[src/rtl/min_max_pkg.sv]
// Shared types and helpers for the min/max bound reduction blocks.
package min_max_pkg;

  localparam int WIDTH_DEFAULT = 8;

  typedef enum logic {
    ACCUM = 1'b0,
    HOLD  = 1'b1
  } acc_state_t;

  // Largest positive two's-complement value representable in width bits (width <= 32).
  function automatic int signed_max(input int width);
    return (1 << (width - 1)) - 1;
  endfunction

endpackage

[src/rtl/min_candidate_select.sv]
// Combinational compare cell: folds one candidate into a running minimum.
module min_candidate_select
  import min_max_pkg::*;
#(
  parameter int WIDTH = WIDTH_DEFAULT
) (
  input  logic signed [WIDTH-1:0] held_min,
  input  logic                    held_act,
  input  logic signed [WIDTH-1:0] value,
  input  logic                    activation,
  input  logic                    sign,
  output logic signed [WIDTH-1:0] next_min,
  output logic                    next_act,
  output logic                    qualify
);

  always_comb begin
    qualify  = activation & sign;
    // Strict less-than keeps the held value on a tie.
    next_min = (qualify && (value < held_min)) ? value : held_min;
    next_act = held_act | qualify;
  end

endmodule

[src/rtl/min_bound_accumulator.sv]
// Serial reduction of one frame of candidates to the minimum active upper bound.
module min_bound_accumulator
  import min_max_pkg::*;
#(
  parameter  int WIDTH     = WIDTH_DEFAULT,
  parameter  int MAX_COUNT = 16,
  localparam int CW        = $clog2(MAX_COUNT + 1)
) (
  input  logic                    clk,
  input  logic                    reset,
  input  logic                    in_valid,
  output logic                    in_ready,
  input  logic signed [WIDTH-1:0] in_value,
  input  logic                    in_activation,
  input  logic                    in_sign,
  input  logic                    in_last,
  output logic                    out_valid,
  input  logic                    out_ready,
  output logic signed [WIDTH-1:0] out_minimum,
  output logic                    out_activation,
  output logic [CW-1:0]           out_count,
  output logic                    out_overflow
);

  localparam logic signed [WIDTH-1:0] MAX_VAL = WIDTH'(signed_max(WIDTH));
  localparam logic [CW-1:0]           MAX_CNT = CW'(MAX_COUNT);

  acc_state_t state_q, state_d;

  logic signed [WIDTH-1:0] acc_min;
  logic                    acc_act;
  logic [CW-1:0]           acc_qcnt;
  logic [CW-1:0]           acc_beats;
  logic                    acc_ovf;

  logic signed [WIDTH-1:0] min_nxt;
  logic                    act_nxt;
  logic                    qualify;
  logic [CW-1:0]           qcnt_nxt;
  logic [CW-1:0]           beats_nxt;
  logic                    ovf_nxt;
  logic                    accept;

  min_candidate_select #(.WIDTH(WIDTH)) u_select (
    .held_min   (acc_min),
    .held_act   (acc_act),
    .value      (in_value),
    .activation (in_activation),
    .sign       (in_sign),
    .next_min   (min_nxt),
    .next_act   (act_nxt),
    .qualify    (qualify)
  );

  always_comb begin
    state_d   = state_q;
    in_ready  = 1'b0;
    out_valid = 1'b0;
    case (state_q)
      ACCUM: begin
        in_ready = 1'b1;
        if (in_valid && in_last) state_d = HOLD;
      end
      HOLD: begin
        out_valid = 1'b1;
        if (out_ready) state_d = ACCUM;
      end
      default: state_d = ACCUM;
    endcase
  end

  always_comb begin
    accept    = in_valid & in_ready;
    qcnt_nxt  = (qualify && (acc_qcnt != MAX_CNT)) ? acc_qcnt + CW'(1) : acc_qcnt;
    beats_nxt = (acc_beats != MAX_CNT) ? acc_beats + CW'(1) : acc_beats;
    ovf_nxt   = acc_ovf | (acc_beats == MAX_CNT);
  end

  always_ff @(posedge clk) begin
    if (reset) begin
      state_q        <= ACCUM;
      acc_min        <= MAX_VAL;
      acc_act        <= 1'b0;
      acc_qcnt       <= '0;
      acc_beats      <= '0;
      acc_ovf        <= 1'b0;
      out_minimum    <= MAX_VAL;
      out_activation <= 1'b0;
      out_count      <= '0;
      out_overflow   <= 1'b0;
    end else begin
      state_q <= state_d;
      if (accept) begin
        if (in_last) begin
          // Publish including the last beat, then start the next frame clean.
          out_minimum    <= min_nxt;
          out_activation <= act_nxt;
          out_count      <= qcnt_nxt;
          out_overflow   <= ovf_nxt;
          acc_min        <= MAX_VAL;
          acc_act        <= 1'b0;
          acc_qcnt       <= '0;
          acc_beats      <= '0;
          acc_ovf        <= 1'b0;
        end else begin
          acc_min   <= min_nxt;
          acc_act   <= act_nxt;
          acc_qcnt  <= qcnt_nxt;
          acc_beats <= beats_nxt;
          acc_ovf   <= ovf_nxt;
        end
      end
    end
  end

endmodule

[config.mk]
export PLATFORM = ihp-sg13g2
export DESIGN_NAME = min_bound_accumulator
export DESIGN_NICKNAME = d
export VERILOG_FILES = /design/src/rtl/min_max_pkg.sv /design/src/rtl/min_candidate_select.sv /design/src/rtl/min_bound_accumulator.sv
export SDC_FILE = /design/constraint.sdc
export NUM_CORES = 1
export LEC_CHECK = 0
export BUFFER_PORTS_ARGS = -buffer_cell sg13g2_buf_2
export CORE_UTILIZATION = 57
export DETAILED_ROUTE_END_ITERATION = 6
export GPL_TIMING_DRIVEN = 0
export PLACE_DENSITY_LB_ADDON = 0.1
export SLEW_MARGIN = 25
export SYNTH_ARGS = -nofsm -noshare
export SYNTH_HDL_FRONTEND = slang
export SYNTH_SLANG_ARGS = --single-unit
[constraint.sdc]
create_clock -name clk -period 1.39 [get_ports clk]
set_input_delay 0 -clock clk [delete_from_list [all_inputs] [get_ports clk]]
set_output_delay 0 -clock clk [all_outputs]
set_load 0.005 [all_outputs]
### Word-level counts from Yosys, hierarchy flattened

Cells that the tools add are included.

| operators by class | value |
|---|---|
| multiplexer cells | 13 |
| $add $sub $neg | 2 |
| equal/unequal tests | 3 |
| reduce and logical (&&, ||, !) cells | 6 |
| magnitude comparators | 1 |
| bitwise operators | 5 |

Operator list:

| cell | count |
|---|---|
| $mux W5 | 4 |
| $mux W8 | 2 |
| $add A5 B1 Y5 const B | 2 |
| $ne A5 B5 Y1 const B | 2 |
| $lt A8 B8 Y1 | 1 |
| $mux W1 | 6 |
| $eq A5 B5 Y1 const B | 1 |
| $reduce_and A2 Y1 | 2 |
| $logic_and A1 B1 Y1 | 3 |
| $and A1 B1 Y1 | 2 |
| $or A1 B1 Y1 | 2 |
| $pmux W1 S2 | 1 |
| $reduce_bool A2 Y1 | 1 |
| $not A1 Y1 | 1 |

| storage, ports and cells | value |
|---|---|
| output and inout bits | 17 |
| flip-flop bits (word level) | 36 |
| bits of input ports | 15 |

### Longest topological paths before layout

Gate-level depths: netlist of run 1.

| depth | value |
|---|---|
| word-level depth | 4 |
| gate-level depth with buffers | 8 |
| gate-level depth less buffers | 6 |

### By module

A second synthesis of run 1 with hierarchy kept.

| second synthesis, totals | value |
|---|---|
| cell total of the unflattened synthesis | 212 |
| area total of the unflattened synthesis | 3435.9 µm² |

By module, submodules not included:

| module | instances | area an instance (µm²) | cells an instance | seq. area each (µm²) |
|---|---|---|---|---|
| min_bound_accumulator | 1 | 3029.6 | 174 | 1763.6 |
| min_candidate_select | 1 | 406.4 | 38 | 0.0 |

### Worst setup path after synthesis of run 1

No wires, ideal clock.

| path | value |
|---|---|
| kind | register to register |
| start point | register acc_min[4] |
| end point | register out_minimum[2] |
| setup slack | 0.282 ns |
| cell stages (with the launch flop) | 9 |
| buffers on the path | 2 |
| data arrival time | 0.970 ns |
| path through | dfrbpq_1 -> nand2b_1 -> a221oi_1 -> a21o_2 -> nand3_1 -> buf_4 -> and2_1 -> buf_4 -> a221oi_1 |

| between the ends | value |
|---|---|
| longest elaborated chain between the ends | 3 |

Ends and longest elaborated chain:

| item | RTL line | source |
|---|---|---|
| from (decl) | min_bound_accumulator.sv:30 | `logic signed [WIDTH-1:0] acc_min;` |
| from (signal assigned) | min_bound_accumulator.sv:106 | `acc_min <= min_nxt;` |
| $lt A8 B8 Y1 | min_candidate_select.sv:20 | `next_min = (qualify && (value < held_min)) ? value : held_min;` |
| $logic_and A1 B1 Y1 | min_candidate_select.sv:20 |  |
| $mux W8 | min_candidate_select.sv:20 |  |
| to (signal assigned) | min_bound_accumulator.sv:96 | `out_minimum <= min_nxt;` |
| to (decl) | min_bound_accumulator.sv:19 | `output logic signed [WIDTH-1:0] out_minimum,` |

No other way between the ends.
A chain may end at the register's enable or synchronous reset.

### Final worst setup path of run 1

| path | value |
|---|---|
| start point | register acc_min[5] |
| end point | register acc_min[3] |

| between the ends | value |
|---|---|
| longest elaborated chain between the ends | 4 |

Ends and longest elaborated chain:

| item | RTL line | source |
|---|---|---|
| $lt A8 B8 Y1 | min_candidate_select.sv:20 |  |
| $logic_and A1 B1 Y1 | min_candidate_select.sv:20 |  |
| $mux W8 | min_candidate_select.sv:20 |  |
| $mux W8 | min_bound_accumulator.sv:94 | `if (in_last) begin` |

No other way between the ends.

==> flow_metrics.env, run 1 <==
export IMPL_outcome="complete, no violations"
export IMPL_power_density_nw_per_um2=465.9
export IMPL_fin_cells=320
export IMPL_cts_path_max_buffers=2
export IMPL_vias=1762
export IMPL_path_cells="nand2b_1 > a221oi_1 > a21o_2 > a22oi_1 > buf_4 > buf_4 > o21ai_1 > nand3_1"
export IMPL_totalWireLength_um=6541
export IMPL_multiInputGateArea_um2=1557
export IMPL_grt_pass1_vias=1783
export IMPL_critPathSlowestCell="dfrbpq_2"
export IMPL_synth_cells=227
export IMPL_final_seq_area_um2=1765
export IMPL_reg2reg_from="acc_min[5]$_SDFFE_PP1P_"
export IMPL_cp_required_ps=1480
export IMPL_synth_top_cell_area_share=0.4957
export IMPL_power_leakage_nw=116.6
export IMPL_synth_cell_types=33
export IMPL_nFillCells=294
export IMPL_n_antenna_cell=0
export IMPL_yosysMostFrequentCell="dfrbpq_1"
export IMPL_numCtsBuffers=9
export IMPL_synth_seq_area_share=0.4957
export IMPL_whs_path_depth=3
export IMPL_die_area_um2=13000
export IMPL_drc=0
export IMPL_crit_path_end_kind="flop"
export IMPL_post_route_min_period_ps=1296
export IMPL_maxCapViolCount=0
export IMPL_vias_per_cell=5.506
export IMPL_clock_latency_ps=220
export IMPL_finalWorstSetupSlack_ps=93.56
export IMPL_synthToLayoutAreaGrowth_pct=23.87
export IMPL_cts_clk_slew_worst_paths_ps=40
export IMPL_antenna_left=0
export IMPL_cp_num_buf_inv=2
export IMPL_ys_warn_count=1
export IMPL_synth_seq_cells=36
export IMPL_tightest_slew_ps=229.6
export IMPL_clock_fmax_mhz=771.3
export IMPL_syn_mean_instance_area_um2=15.67
export IMPL_post_drt_wl_per_cell_um=20.44
export IMPL_synth_common_cells="dfrbpq_1, nor2_1, o21ai_1, a21oi_1, nand2_1"
export IMPL_syn_area_um2=3558
export IMPL_drt_iter0_markers=93
export IMPL_overflow=0
export IMPL_drive_gt1_frac=0.1719
export IMPL_cts_tree="built"
export IMPL_post_synth_top_area_cell="dfrbpq_1"
export IMPL_grt_pass1_wl_um=10710
export IMPL_dp_hpwl_um=5067
export IMPL_initial_core_util=0.5979
export IMPL_antenna_found_initial=0
export IMPL_final_util=0.7405
export IMPL_place_inst=300
export IMPL_relSlewSlack=0.9084
export IMPL_r2r_slack_ps=90
export IMPL_path_delay_family="compound AO/OA/AOI/OAI gates"
export IMPL_clock_tree_root_cell="buf_4"
export IMPL_die_width_um=114.0
export IMPL_track_usage=0.07556
export IMPL_ir_drop_uv=4355
export IMPL_io_pins=32
export IMPL_slew_violations=0
export IMPL_core_area_um2=5951
export IMPL_port_buffer_count=29
export IMPL_synthTopCellsByArea="dfrbpq_1, o21ai_1, nor2_1"
export IMPL_place_ws_ps=-10.66
export IMPL_cp_common_cell="buf_4"
export IMPL_cp_max_fo=8
export IMPL_nWellTaps=0
export IMPL_slowest_delay_ps=220
export IMPL_gp_congestion=0.4606
export IMPL_die_h_um=114.0
export IMPL_reg2reg_depth=8
export IMPL_worstHoldEndpoint="acc_min[4]$_SDFFE_PP1P_"
export IMPL_dr_wl_metal3_um=2813
export IMPL_grt_max_degree=9
export IMPL_arrival_ps=1380
export IMPL_reg2reg_to="acc_min[3]$_SDFFE_PP1P_"
export IMPL_setup_viol=0
export IMPL_hold_viol=0
export IMPL_post_route_period_util=0.9327
export IMPL_num_nets_final=333
export IMPL_wirelength_metal2_um=3504
export IMPL_htree_levels=3
export IMPL_cts_sinks=36
export IMPL_ys_flop_type="dfrbpq_1"
export IMPL_metal4_length_um=223
export IMPL_hp_class="in2reg"
export IMPL_criticalPathCategory="reg2reg"
export IMPL_drv_fanout=0
export IMPL_hp_start="in_value[4]"
export IMPL_clock_skew_ps=1.571
export IMPL_startpoint_type="flop"
export IMPL_rows=20
export IMPL_dr_pass1_iters=4
-- worst register-to-register path: cells and delay by family, from the launching register on --
kind / cells / stage delay [ps]
compound gates: 4 / 560
buf+inv: 2 / 200
flops: 1 / 220
simple gates: 2 / 180
-- routing by layer --
layer / track usage / part of all wire / vias to the layer above
Metal1: - / - / 949
Metal2: 0.1925 / 0.54 / 775
Metal3: 0.1171 / 0.43 / 38
Metal4: 0.001851 / 0.034 / 0
Metal5: 0 / 0 / -
-- registers in the layout (all words and copies together), names as in the netlist --
name            cells
out_count           5
out_activation      1
acc_act             1
state_q             1
out_overflow        1
acc_ovf             1
acc_qcnt            5
out_minimum         8
acc_min             8
acc_beats           5
-- layout make-up --
class | count | share of cell area
tie | 36 | 0.05928
clock inverter | 4 | 0.004940
timing repair buffer | 45 | 0.09881
clock buffer | 9 | 0.02964
multi-input combinational | 160 | 0.3532
inverter | 16 | 0.01976
buffer | 14 | 0.03376
sequential | 36 | 0.4006
-- power by group --
| part | total, mW | internal (mW) | switching (mW) |
|---|---|---|---|
| clock | 0.484 | 0.246 | 0.238 |
| combinational | 0.177 | 0.0778 | 0.0988 |
| sequential | 1.39 | 1.38 | 0.0140 |
-- how the worst max path moves through the flow --
| stage | startpoint | slack [ps] | endpoint | cells after the start |
|---|---|---|---|---|
| after CTS | acc_min[5]$_SDFFE_PP1P_ | 20 | acc_min[4]$_SDFFE_PP1P_ | 8 |
| after global placement | acc_min[5]$_SDFFE_PP1P_ | 160 | out_minimum[1]$_SDFFE_PP1P_ | 8 |
| after global routing | acc_min[5]$_SDFFE_PP1P_ | -7 | acc_min[2]$_SDFFE_PP1P_ | 8 |
| after detailed placement | acc_min[5]$_SDFFE_PP1P_ | -10 | acc_min[4]$_SDFFE_PP1P_ | 8 |
| final | acc_min[5]$_SDFFE_PP1P_ | 90 | acc_min[3]$_SDFFE_PP1P_ | 8 |
| after floorplan | acc_min[4]$_SDFFE_PP1P_ | 280 | out_minimum[2]$_SDFFE_PP1P_ | 8 |
-- cells in the final DEF, fill, tap and decap left out, types with 6 or more instances in the layout --
| cell type | instances |
|---|---|
| tiehi | 36 |
| dfrbpq_1 | 35 |
| buf_2 | 32 |
| o21ai_1 | 23 |
| nor2_1 | 23 |
| inv_1 | 20 |
| nand2_1 | 17 |
| buf_1 | 16 |
| a21oi_1 | 16 |
| buf_4 | 14 |
| nand3_1 | 11 |
| nor2b_1 | 9 |
| a221oi_1 | 9 |
| nand3b_1 | 8 |
| nand2b_1 | 6 |
-- cells by family (layout without fill, tap and decap cells) --
group,after synthesis,after routing,synth area share
other,1,36,0.002040
and+or+nand+nor,96,96,0.2407
DFF,36,36,0.4957
AOI/OAI and AO/OA,57,57,0.1667
xor gates and xnor gates,7,7,0.02856
buffers and inverters,30,88,0.06629
-- stage by stage --
stage / area [µm²] / setup TNS (ps) / hold slack [ps] / power, mW
floorplan: 3812 / 0 / 118.0 / 1.510
global placement: 4075 / 0 / 198.0 / 1.560
detailed placement: 4140 / -37.46 / 171.9 / 1.571
CTS: 4382 / 0 / 13.77 / 2.063
global route: 4407 / -7.125 / 7.814 / 2.134
finish: 4407 / 0 / 20.40 / 2.054
-- what timing repair did --
item | CTS | global route
gates cloned | 0 | 0
pin swaps | 0 | 4
setup buffers | 0 | 2
gates resized for setup | 2 | 4
hold buffers | 5 | 0
hold endpoints to repair | 6 | 0
endpoints found under the setup margin | 7 | 12
Note: power is estimated with default switching activity, not from simulation.
==> run 2: changes to the inputs <==
--- a/constraint.sdc
+++ b/constraint.sdc
@@ -3,2 +3,2 @@
 set_output_delay 0 -clock clk [all_outputs]
-set_load 0.005 [all_outputs]
+set_load 0.1 [all_outputs]
==> run 2 against run 1 <==
- sequential power hardly changed
- setup slack worse by 8.6 ps
- critical endpoint is now out_minimum[3]$_SDFFE_PP1P_
- utilization rose by 0.67 points
- clock-buffer cell count did not move
- non-clock buffer count rose by 3
- register-to-register slack about the same
- cell count rose by 0.94%
==> flow_metrics.env, run 2 (synthesized netlist as in run 1, its figures left out) <==
export IMPL_finalSetupTns_ps=0
export IMPL_numCtsBuffers=9
export IMPL_dr_pass1_iters=4
export IMPL_clock_fmax_mhz=766.2
export IMPL_power_leakage_nw=115.2
export IMPL_setup_viol=0
export IMPL_maxCapViolCount=0
export IMPL_path_cells="dlygate4sd3_1 > buf_1 > buf_1 > nand3b_1 > buf_1 > buf_1 > buf_1 > nor2_1 > a221oi_1"
export IMPL_die_h_um=114.0
export IMPL_placed_area_um2=4148
export IMPL_finalWorstSetupSlack_ps=84.93
export IMPL_startpoint_type="primary input"
export IMPL_relSlewSlack=0.9072
export IMPL_worst_path_stages=9
export IMPL_layout_commonest_cell="tiehi"
export IMPL_rsz0062_at_grt="true"
export IMPL_fin_cells=323
export IMPL_antenna_found_initial=0
export IMPL_r2r_slack_ps=80
export IMPL_track_usage=0.07073
export IMPL_grt_pass1_wl_um=10130
export IMPL_htree_levels=3
export IMPL_dp_hpwl_um=4831
export IMPL_gp_congestion=0.4640
export IMPL_clock_skew_ps=4.978
export IMPL_power_density_nw_per_um2=475.1
export IMPL_die_area_um2=13000
export IMPL_crit_path_end_kind="flop"
export IMPL_post_drt_wl_per_cell_um=19.78
export IMPL_slew_violations=0
export IMPL_tightest_slew_ps=232.6
export IMPL_critPathSlowestCell="dlygate4sd3_1"
export IMPL_rows=20
export IMPL_hp_start="in_value[4]"
export IMPL_cp_num_buf_inv=6
export IMPL_overflow=0
export IMPL_cp_required_ps=1460
export IMPL_reg2reg_depth=9
export IMPL_worstHoldEndpoint="acc_min[4]$_SDFFE_PP1P_"
export IMPL_final_cell_mix="tiehi, dfrbpq_1, buf_2"
export IMPL_vias=1688
export IMPL_postLayoutCellArea_um2=4447
export IMPL_cts_path_max_buffers=2
export IMPL_io_pins=32
export IMPL_ir_drop_uv=6047
export IMPL_cp_max_fo=8
export IMPL_port_buffer_count=29
export IMPL_drv_fanout=0
export IMPL_top_regs="acc_min x8, out_minimum x8"
export IMPL_arrival_ps=1380
export IMPL_clock_latency_ps=220
export IMPL_reg2reg_to="out_minimum[0]$_SDFFE_PP1P_"
export IMPL_reg2reg_from="acc_min[0]$_SDFFE_PP1P_"
export IMPL_post_route_period_util=0.9389
export IMPL_drive_gt1_frac=0.1796
export IMPL_initial_core_util=0.5979
export IMPL_cts_tree="built"
export IMPL_num_nets_final=336
export IMPL_vias_per_cell=5.226
export IMPL_drc=0
export IMPL_cts_sinks=36
export IMPL_place_inst=300
export IMPL_clock_tree_root_cell="buf_4"
export IMPL_totalWireLength_um=6390
export IMPL_grt_pass1_vias=1793
export IMPL_synthToLayoutAreaGrowth_pct=24.99
export IMPL_hold_viol=0
export IMPL_cp_common_cell="buf_1"
export IMPL_path_delay_family="buffers and inverters"
export IMPL_outcome="complete, no violations"
export IMPL_antenna_left=0
export IMPL_criticalPathCategory="in2reg"
export IMPL_hold_ws_ps=20.38
export IMPL_place_ws_ps=-12.45
export IMPL_nWellTaps=0
export IMPL_n_antenna_cell=0
export IMPL_slowest_delay_ps=340
export IMPL_cts_clk_slew_worst_paths_ps=40
export IMPL_grt_max_degree=9
export IMPL_post_route_min_period_ps=1305
export IMPL_whs_path_depth=3
export IMPL_drt_iter0_markers=67
export IMPL_core_area_um2=5951
export IMPL_die_width_um=114.0
export IMPL_hp_class="in2reg"
run 2: worst max path at each step:
stage	from	end	slack (ps)
4_1_cts	acc_min[5]$_SDFFE_PP1P_	acc_min[5]$_SDFFE_PP1P_	30
5_1_grt	acc_min[0]$_SDFFE_PP1P_	out_minimum[0]$_SDFFE_PP1P_	-20
2_1_floorplan	state_q$_SDFF_PP0_	acc_min[0]$_SDFFE_PP1P_	180
3_5_place_dp	acc_min[5]$_SDFFE_PP1P_	acc_min[5]$_SDFFE_PP1P_	-10
6_report	reset	out_minimum[3]$_SDFFE_PP1P_	80
3_3_place_gp	acc_min[5]$_SDFFE_PP1P_	out_minimum[0]$_SDFFE_PP1P_	170
run 2: area by class of cell:
class,instances,area (µm²)
tie,36,261.3
fill,286,1504
clock buffer,9,130.6
sequential,36,1773
timing repair buffer,48,462.7
inverter,16,92.53
multi-input combinational,160,1557
buffer,14,148.8
clock inverter,4,21.77
run 2: tightest hold or removal path: stages:
cell and delay (ps):
buf_2 80, nand3b_1 50, nand3_1 70
run 2: where the power goes:
group          switching, mW  internal [mW]
logic                  0.143         0.0801
registers             0.0143           1.38
clock network          0.249          0.246
total                  0.406           1.71
run 2: repair_timing:
action / 4_1_cts / 5_1_grt
pin swaps: 0 / 6
endpoints found under the hold margin: 6 / 0
setup buffers: 0 / 5
hold buffers: 5 / 0
endpoints found under the setup margin: 3 / 14
gates resized for setup: 1 / 7
run 2: per-stage QoR:
stage / utilization / total power, mW
after floorplan: - / 1.555
after global placement: 0.6860 / 1.606
after detailed placement: 0.6970 / 1.615
after CTS: 0.7366 / 2.111
after global routing: 0.7473 / 2.184
final: 0.7473 / 2.113
run 2: metal layers:
layer	vias to the layer above	routed length (µm)	track usage
Metal3	7	2770	0.1165
Metal1	958	-	-
Metal5	-	0	0
Metal4	0	19	0
Metal2	723	3600	0.1729
